===== src/rtl/synth_pkg.sv =====
// rtl/synth_pkg.sv - shared constants, state encoding and wave-code check for the synth command decoder
package synth_pkg;

  localparam logic [7:0] ADDR_WAVE   = 8'h01;
  localparam logic [7:0] ADDR_FREQ   = 8'h02;
  localparam logic [7:0] ADDR_AMP    = 8'h04;
  localparam logic [7:0] COMMIT_BYTE = 8'h00;

  localparam logic [7:0] WAVE_SAW    = 8'h02;
  localparam logic [7:0] WAVE_SQUARE = 8'h03;
  localparam logic [7:0] WAVE_SINE   = 8'h05;

  localparam logic [2:0] RESET_WAVE  = 3'd5;

  typedef enum logic [1:0] {
    ST_IDLE,
    ST_PAYLOAD,
    ST_COMMIT
  } state_t;

  // The whole payload byte is checked, not just the bits that reach o_wave.
  function automatic logic wave_code_ok(input logic [7:0] code);
    return (code == WAVE_SAW) || (code == WAVE_SQUARE) || (code == WAVE_SINE);
  endfunction

endpackage


===== src/rtl/synth_timeout.sv =====
// rtl/synth_timeout.sv - inter-byte idle timer: reload on strobe, count down while enabled, pulse on expiry
module synth_timeout #(
  parameter int unsigned TIMEOUT_CYC = 1_000_000
) (
  input  logic clk,
  input  logic rst_n,
  input  logic load,
  input  logic en,
  output logic expire
);

  localparam int CNT_W = $clog2(TIMEOUT_CYC + 1);

  logic [CNT_W-1:0] count;

  // Combinational so the frame is dropped on the TIMEOUT_CYC-th idle edge; a reload masks it.
  assign expire = en && !load && (count == CNT_W'(1));

  always_ff @(posedge clk) begin
    if (!rst_n) begin
      count <= '0;
    end else if (load) begin
      count <= CNT_W'(TIMEOUT_CYC);
    end else if (!en) begin
      count <= '0;
    end else if (count != '0) begin
      count <= count - CNT_W'(1);
    end
  end

endmodule


===== src/rtl/synth_cmd_decoder.sv =====
// rtl/synth_cmd_decoder.sv - byte-frame decoder driving live wave/freq/amp oscillator registers
module synth_cmd_decoder
  import synth_pkg::*;
#(
  parameter int unsigned FREQ_W      = 24,
  parameter int unsigned AMP_W       = 16,
  parameter int unsigned TIMEOUT_CYC = 1_000_000
) (
  input  logic              i_clk50mhz,
  input  logic              i_rst_n,
  input  logic              i_rx_valid,
  input  logic [7:0]        i_rx_byte,
  output logic [2:0]        o_wave,
  output logic [FREQ_W-1:0] o_freq,
  output logic [AMP_W-1:0]  o_amp,
  output logic              o_update,
  output logic              o_err
);

  localparam int WIDE_W = (FREQ_W > AMP_W) ? int'(FREQ_W) : int'(AMP_W);
  localparam int STG_W  = (WIDE_W > 16) ? WIDE_W : 16;

  state_t           state;
  logic [7:0]       sel;
  logic [7:0]       cnt;
  logic [STG_W-1:0] staging;
  logic             expire;

  synth_timeout #(
    .TIMEOUT_CYC(TIMEOUT_CYC)
  ) u_timeout (
    .clk   (i_clk50mhz),
    .rst_n (i_rst_n),
    .load  (i_rx_valid),
    .en    (state != ST_IDLE),
    .expire(expire)
  );

  always_ff @(posedge i_clk50mhz) begin
    if (!i_rst_n) begin
      state    <= ST_IDLE;
      sel      <= '0;
      cnt      <= '0;
      staging  <= '0;
      o_wave   <= RESET_WAVE;
      o_freq   <= '0;
      o_amp    <= '0;
      o_update <= 1'b0;
      o_err    <= 1'b0;
    end else begin
      o_update <= 1'b0;
      o_err    <= 1'b0;
      if (i_rx_valid) begin
        unique case (state)
          ST_IDLE: begin
            staging <= '0;
            sel     <= i_rx_byte;
            state   <= ST_PAYLOAD;
            if (i_rx_byte == ADDR_WAVE) begin
              cnt <= 8'd1;
            end else if (i_rx_byte == ADDR_FREQ) begin
              cnt <= 8'(FREQ_W / 8);
            end else if (i_rx_byte == ADDR_AMP) begin
              cnt <= 8'(AMP_W / 8);
            end else begin
              o_err <= 1'b1;
              state <= ST_IDLE;
            end
          end
          ST_PAYLOAD: begin
            staging <= {staging[STG_W-9:0], i_rx_byte};
            cnt     <= cnt - 8'd1;
            if (cnt == 8'd1) begin
              state <= ST_COMMIT;
            end
          end
          ST_COMMIT: begin
            state   <= ST_IDLE;
            staging <= '0;
            if (i_rx_byte == COMMIT_BYTE &&
                (sel != ADDR_WAVE || wave_code_ok(staging[7:0]))) begin
              o_update <= 1'b1;
              if (sel == ADDR_WAVE) begin
                o_wave <= staging[2:0];
              end else if (sel == ADDR_FREQ) begin
                o_freq <= staging[FREQ_W-1:0];
              end else begin
                o_amp <= staging[AMP_W-1:0];
              end
            end else begin
              o_err <= 1'b1;
            end
          end
          default: state <= ST_IDLE;
        endcase
      end else if (expire) begin
        o_err   <= 1'b1;
        state   <= ST_IDLE;
        staging <= '0;
        cnt     <= '0;
      end
    end
  end

endmodule


===== config.mk =====
export PLATFORM = asap7
export DESIGN_NAME = synth_cmd_decoder
export DESIGN_NICKNAME = d
export VERILOG_FILES = /design/src/rtl/synth_pkg.sv /design/src/rtl/synth_timeout.sv /design/src/rtl/synth_cmd_decoder.sv
export SDC_FILE = /design/constraint.sdc
export NUM_CORES = 1
export LEC_CHECK = 0
export ABC_AREA = 1
export BUFFER_PORTS_ARGS = -buffer_cell BUFx2_ASAP7_75t_R
export CAP_MARGIN = 5
export CORE_ASPECT_RATIO = 1.75
export CORE_MARGIN = 1.2
export CORE_UTILIZATION = 35
export CORNER = BC
export DETAILED_ROUTE_END_ITERATION = 16
export HOLD_SLACK_MARGIN = 8.0
export PLACE_DENSITY = 0.59
export SYNTH_ARGS = -nofsm -noshare
export SYNTH_HDL_FRONTEND = slang
export SYNTH_SLANG_ARGS = --single-unit

===== constraint.sdc =====
# times in ps, capacitances in fF
create_clock -name i_clk50mhz -period 182 [get_ports i_clk50mhz]
set_clock_uncertainty 5 [all_clocks]
set_input_delay 18.2 -clock i_clk50mhz [delete_from_list [all_inputs] [get_ports i_clk50mhz]]
set_output_delay 18.2 -clock i_clk50mhz [all_outputs]
set_load 1 [all_outputs]

==> results of run 1 <==
## power groups by stage
| stage | clock network (mW) | logic (mW) | registers, mW |
|---|---|---|---|
| after global routing | 0.568 | 0.316 | 0.902 |
| after global placement | 0 | 0.270 | 0.938 |
| final | 0.531 | 0.303 | 0.901 |
| after CTS | 0.544 | 0.295 | 0.901 |
| after detailed placement | 0 | 0.271 | 0.938 |
| after floorplan | 0 | 0.212 | 0.941 |
## state kept, by name (all words and copies together) (netlist names)
signal,flops
o_wave,3
staging,24
u_timeout.count,20
o_freq,24
o_amp,16
o_err,1
cnt,8
state,2
o_update,1
sel,8
## per-layer routing
layer / up-vias / global-route usage, %
M6: 0 / 0
M3: 128 / 15.9
M1: 2455 / -
M2: 3196 / 12.1
M7: - / 0
M5: 0 / 2.29
M4: 38 / 1.28
## cells by family after synthesis
group | Yosys count
compound gates | 204
flops | 107
buf+inv | 140
xor+xnor | 6
simple gates | 214
## cells in the mapped netlist (2+ instances only)
master / instances / share of area (%)
AND2x2: 19 / 1.9
AND2x4: 2 / 0.33
AND3x1: 17 / 1.7
AND4x1: 4 / 0.46
AO21x1: 14 / 1.4
AOI211x1: 3 / 0.59
AOI21x1: 89 / 12
BUFx12f: 7 / 2.1
BUFx2: 20 / 1.6
BUFx3: 6 / 0.59
BUFx4: 2 / 0.23
BUFx4f: 5 / 0.65
BUFx6f: 2 / 0.33
DFFHQNx1: 107 / 35
INVx1: 92 / 4.5
INVx2: 5 / 0.33
NAND2x1: 59 / 5.8
NAND2x2: 12 / 2.0
NAND3x1: 45 / 8.1
NAND3x2: 2 / 0.65
NOR2x1: 38 / 3.7
NOR2x2: 11 / 1.8
OA211x2: 10 / 1.3
OA21x2: 12 / 1.4
OAI21x1: 74 / 9.7
XNOR2x2: 3 / 0.54
XOR2x2: 3 / 0.54
## worst min-delay path, delay by kind of cell
kind / cells / cell delay (ps)
AND/OR/NAND/NOR: 1 / 10
buffers and inverters: 4 / 49
AO/OA/AOI/OAI: 1 / 7
## metrics by stage
stage	instance area, µm²	cells	total power, mW	hold WS [ps]
finish	109	977	1.74	15.0
global route	109	977	1.79	12.1
floorplan	90.1	671	1.15	18.0
detailed placement	102	917	1.21	30.8
global placement	102	917	1.21	30.4
CTS	107	970	1.74	11.3
## path summary, 6_finish.rpt
path	cells past startpoint	from	slack, ps	end
worst max-delay path	8	staging[1]	-8	o_freq[12]
worst min-delay path	6	i_rx_byte[6]	15	staging[6]
worst min register to register	1	o_wave[2]	31	o_wave[2]
worst max register to register	8	staging[1]	-8	o_freq[12]
## cell type report
class | count | area share, %
inverters | 97 | 4.06
repair buffers | 179 | 15.2
clock inverters | 2 | 0.175
flip-flops and latches | 107 | 28.8
well taps | 154 | 4.14
clock buffers | 14 | 1.52
multi-input cells | 424 | 46.1
## timing repair
| action | in CTS | in global routing |
|---|---|---|
| setup buffers | 9 | 4 |
| setup endpoints to repair | 85 | 91 |
| hold endpoints to repair | 48 | 0 |
| gates resized for setup | 17 | 14 |
| pin swaps | 23 | 30 |
| hold buffers | 26 | 0 |
| gates cloned | 2 | 3 |
==> metrics.md, run 1 <==
| Metric | Value |
|---|---|
| Crit-path max FO | `12` |
| Reg clk slew, reported paths | `23 ps` |
| Ordered list of cells on the worst path | `NOR2x1 > NOR2x1 > NAND3x1 > NAND2x2 > NAND3x2 > BUFx6f > OAI21x1 > AOI21x1` |
| Die ar. | `340 µm²` |
| Setup Total Neg Slack | `-331 ps` |
| Final Cycle Share | `105%` |
| Max IR drop VDD | `3990 µV` |
| Layout fillers | `1248` |
| Crit path launch type | `flop` |
| Synth warnings | `1` |
| CTS tree | `built` |
| Initial Util | `35.7%` |
| Die W | `14.5 µm` |
| Crit path DAT | `around 220 ps` |
| FMAX | `5250 MHz` |
| M3 WL post-DR | `1060 µm` |
| Final RePlAce weighted congestion | `0.538` |
| Crit-path max cell delay | `49 ps` |
| Rows | `slightly below 80` |
| Final hold violation count | `0` |
| GRT Util Overall | `6.60%` |
| Fin util | `a little over two fifths` |
| Register area | `31.2 µm²` |
| DPL Wire Length | `1380 µm` |
| Root buffer cell | `BUFx4` |
| Commonest non-fill, non-tap cell in the layout | `DFFHQNx1` |
| Sw frac | `28.0%` |
| # diodes | `0` |
| Syn avg cell area | `0.133 µm²` |
| Clk Latency, worst-skew pair | `slightly above 50 ps` |
| Uppermost layer routed | `M5` |
| Total internal power | `between 1 and 1.5 mW` |
| Vias in the first global route | `5952` |
| Net Switching | `0.486 mW` |
| Vias | `5817` |
| Synthesized cell area | `between 80 and 90 µm²` |
| Drt pass-1 iters | `3` |
| Crit path kind | `reg2reg` |
| Hold crit path type | `in2reg` |
| Largest family of logic cells by synthesized area | `simple AND/OR/NAND/NOR gates` |
| Setup Viol. Count Final | `77` |
| Core area | `about 250 µm²` |
| Slew @ Worst Pin | `86.6 ps` |
| Worst path slowest cell | `DFFHQNx1` |
| H-tree Lvls | `3` |
| Logic pwr share | `17.5%` |
| Min Tclk post-route | `190 ps` |
| Synth Net Count | `682` |
| Wire per inst | `1.81 µm` |
| GR Overflow Total | `0` |
| Worst Path Required | `~220 ps` |
| Post-Route WL | `1770 µm` |
| Buffers on Ports | `55` |
| CTS Buffer Depth | `2` |
| Synth async-reset ratio | `0%` |
| Static Leakage | `between 70 and 80 nW` |
| Post-route worst setup slack | `-8.38 ps` |
| Layout Nets | `just over 800` |
| Compound-Gate Fraction of Synth Area | `26.3%` |
| Simple-gate share of the synthesized area | `27.1%` |
| Clock sink count | `~110` |
| Num CTS Buffers | `9` |
| Synth unique cells | `35` |
| Largest net degree at the start of global routing | `35` |
| First-pass GRT wire length | `2870 µm` |
| Top Family by Delay on Critical Path | `simple AND/OR/NAND/NOR gates` |
| Post-route ant nets | `0` |
| Gate Count Post-Synth | `~670` |
| Fraction of layout cells with a size suffix above 1 | `a little under two fifths` |
| Die H | `23.5 µm` |
| Adder and majority gate portion of the synthesized area | `0%` |
| CP bufs+invs | `1` |
| I/O pin count | `56` |
| Setup crit end kind | `flop` |
| DR WL M4 | `55 µm` |
| Area of the multi-input gates | `50.0 µm²` |
| Max-slew violations | `0` |
| Worst rel slew slack | `72.9%` |
| Setup slack after placement | `-7.54 ps` |
| Sequential area share after synthesis | `35.0%` |
| Clock power share | `30.6%` |
| Initial drt markers | `56` |
| Post-route DRC | `0` |
| M2 WL | `603 µm` |
| Maxcap violations | `0` |
| Post-synthesis xor/xnor area fraction | `under 10%` |
| PwrDens | `16000 nW/µm²` |
| Most frequent cells in the layout | `105 x DFFHQNx1, 89 x AOI21x1, 86 x INVx1` |
| Area grow syn2layout | `21.9%` |
| Vias per Instance | `5.95` |
| Failing checks | `setup timing` |
| Status | `finished with violations` |
| Critical path's most frequent cell | `NOR2x1` |
| Ys flop type | `DFFHQNx1` |
| Sequential Power Share | `51.9%` |
| Unrepaired setup endpoints after global routing | `true` |
| Yosys reg bits | `107` |
No activity file was read; power rests on OpenSTA's default activity.
==> inputs of run 2 (changes only) <==
--- a/config.mk
+++ b/config.mk
@@ -14,7 +14,6 @@
 export CORNER = BC
 export DETAILED_ROUTE_END_ITERATION = 16
 export HOLD_SLACK_MARGIN = 8.0
-export PLACE_DENSITY = 0.59
 export SYNTH_ARGS = -nofsm -noshare
 export SYNTH_HDL_FRONTEND = slang
 export SYNTH_SLANG_ARGS = --single-unit
==> run 2 against run 1 <==
Compared with the run above:
- final cell count unchanged
- die area unchanged
- global-route usage about the same
- the flow still finishes with violations (setup timing)
- first-iteration DRC count decreased by 13%
- combinational power decreased by 2%
- sequential power about the same
- via count decreased by 0.86%
- largest cell class unchanged
- critical endpoint is now o_freq[7]
- clock power decreased by 4.5%
- largest power group unchanged
==> metrics.md, run 2 (synthesis results as in run 1) <==
| Metric | Value |
|---|---|
| Slew @ Worst Pin | `58.3 ps` |
| Initial Util | `35.7%` |
| Final RePlAce weighted congestion | `0.554` |
| Buffers on Ports | `55` |
| Final hold violation count | `0` |
| Setup Total Neg Slack | `-189 ps` |
| Critical path's most frequent cell | `BUFx6f` |
| Post-place instance area | `around 100 µm²` |
| Crit-path max FO | `9` |
| Fin util | `43.4%` |
| Crit path DAT | `around 230 ps` |
| Clock power share | `29.7%` |
| Post-route DRC | `0` |
| Initial drt markers | `just under 50` |
| Area of the multi-input gates | `approximately 50 µm²` |
| Wire per inst | `1.81 µm` |
| Layout Nets | `829` |
| Clk Latency, worst-skew pair | `55 ps` |
| Vias | `around 5800` |
| Post-route ant nets | `0` |
| Logic pwr share | `roughly 18%` |
| PwrDens | `15800 nW/µm²` |
| Vias per Instance | `5.90` |
| Clock sink count | `107` |
| Post-Route WL | `approximately 1800 µm` |
| Final Total Pwr | `1.71 mW` |
| Total internal power | `1.17 mW` |
| Post-route worst setup slack | `-6.84 ps` |
| Setup crit end kind | `flop` |
| Final Cell Area | `108 µm²` |
| Crit-path max cell delay | `54 ps` |
| Area grow syn2layout | `21.5%` |
| Crit path launch type | `flop` |
| DPL Wire Length | `~1400 µm` |
| Crit path kind | `reg2reg` |
| Largest net degree at the start of global routing | `23` |
| Die ar. | `340 µm²` |
| Maxcap violations | `0` |
| Unrepaired setup endpoints after global routing | `true` |
| Drt pass-1 iters | `3` |
| Die H | `23.5 µm` |
| Hold crit path type | `in2reg` |
| Register area | `31.2 µm²` |
| Static Leakage | `73.3 nW` |
| Max IR drop VDD | `3920 µV` |
| Setup Viol. Count Final | `59` |
| H-tree Lvls | `3` |
| Worst rel slew slack | `approximately 82%` |
| Core area | `249 µm²` |
| Num CTS Buffers | `9` |
| Final Cycle Share | `104%` |
| Ordered list of cells on the worst path | `INVx2 > AND3x4 > OAI21x1 > AOI211x1 > BUFx6f > BUFx6f > NAND3x1 > AOI21x1` |
| Sequential Power Share | `52.8%` |
| Reg clk slew, reported paths | `26 ps` |
| Die W | `roughly 14 µm` |
| Commonest non-fill, non-tap cell in the layout | `DFFHQNx1` |
| Vias in the first global route | `5681` |
| Largest regs | `o_freq (24), staging (24), u_timeout.count (20)` |
| I/O pin count | `56` |
| Min Tclk post-route | `~190 ps` |
| Fraction of layout cells with a size suffix above 1 | `36.5%` |
| # diodes | `0` |
| FMAX | `around 5300 MHz` |
| GR Overflow Total | `0` |
| Sw frac | `31.3%` |
| GRT Util Overall | `6.60%` |
| Worst Path Required | `218 ps` |
| Failing checks | `setup timing` |
| CTS Buffer Depth | `2` |
| First-pass GRT wire length | `2820 µm` |
| Rows | `77` |
| Layout fillers | `1254` |
| Max-slew violations | `0` |
| Root buffer cell | `BUFx4` |
| Most frequent cells in the layout | `104 x DFFHQNx1, 89 x AOI21x1, 85 x INVx1` |
| Net Switching | `0.535 mW` |
| CTS tree | `built` |
| Worst path slowest cell | `DFFHQNx2` |
| Status | `finished with violations` |
run 2: cell types whose count changed in the layout (fill, tap and decap cells not counted), sizes merged:
cell / change
INV: +4
BUF: -5
CKINVDC: +1
run 2: worst paths after layout:
| check | start | to | slack (ps) | depth (start not counted) |
|---|---|---|---|---|
| setup / recovery | state[1] | o_freq[7] | -7 | 8 |
| hold / removal | i_rx_byte[4] | staging[4] | 13 | 6 |
| setup reg to reg | state[1] | o_freq[7] | -7 | 8 |
| hold reg to reg | o_wave[2] | o_wave[2] | 31 | 1 |
run 2: stage by stage:
step	hold slack [ps]	std cells	setup slack, ps
2_1_floorplan	18.0	671	-3.95
3_3_place_gp	29.8	929	-3.95
3_5_place_dp	30.4	929	-5.46
4_1_cts	9.62	977	-4.92
5_1_grt	9.98	977	-14.3
6_report	12.7	977	-6.84
run 2: critical path: cells and delay by family (launching register included):
kind / cells / cell delay, ps
flops: 1 / 54
buf+inv: 3 / 49
compound gates: 3 / 35
simple gates: 2 / 30
run 2: power by group through the flow:
stage / clock network (mW) / registers (mW) / logic (mW)
global placement: 0 / 0.938 / 0.280
global route: 0.543 / 0.903 / 0.311
finish: 0.507 / 0.902 / 0.298
CTS: 0.517 / 0.902 / 0.300
floorplan: 0 / 0.941 / 0.212
detailed placement: 0 / 0.938 / 0.280
run 2: layer usage:
metal / GRT usage (%) / wire length (µm)
M2: 11.7 / 606
M3: 16.0 / 1040
M4: 1.66 / 64
M5: 2.19 / 50
M6: 0 / 0
M7: 0 / 0
run 2: what timing repair did:
action | CTS | global route
setup endpoints to repair | 68 | 96
pin swaps | 19 | 34
resized for setup | 13 | 6
hold endpoints to repair | 32 | 0
gates cloned | 2 | 0
hold buffers | 24 | 0
setup buffers | 6 | 0
run 2: area by class of cell:
class | count | area share, %
multi-input combinational | 424 | 46.1
sequential | 107 | 28.9
clock buffer | 9 | 0.849
clock inverter | 7 | 0.876
tap | 154 | 4.15
inverter | 97 | 4.08
timing repair buffer | 179 | 15.1
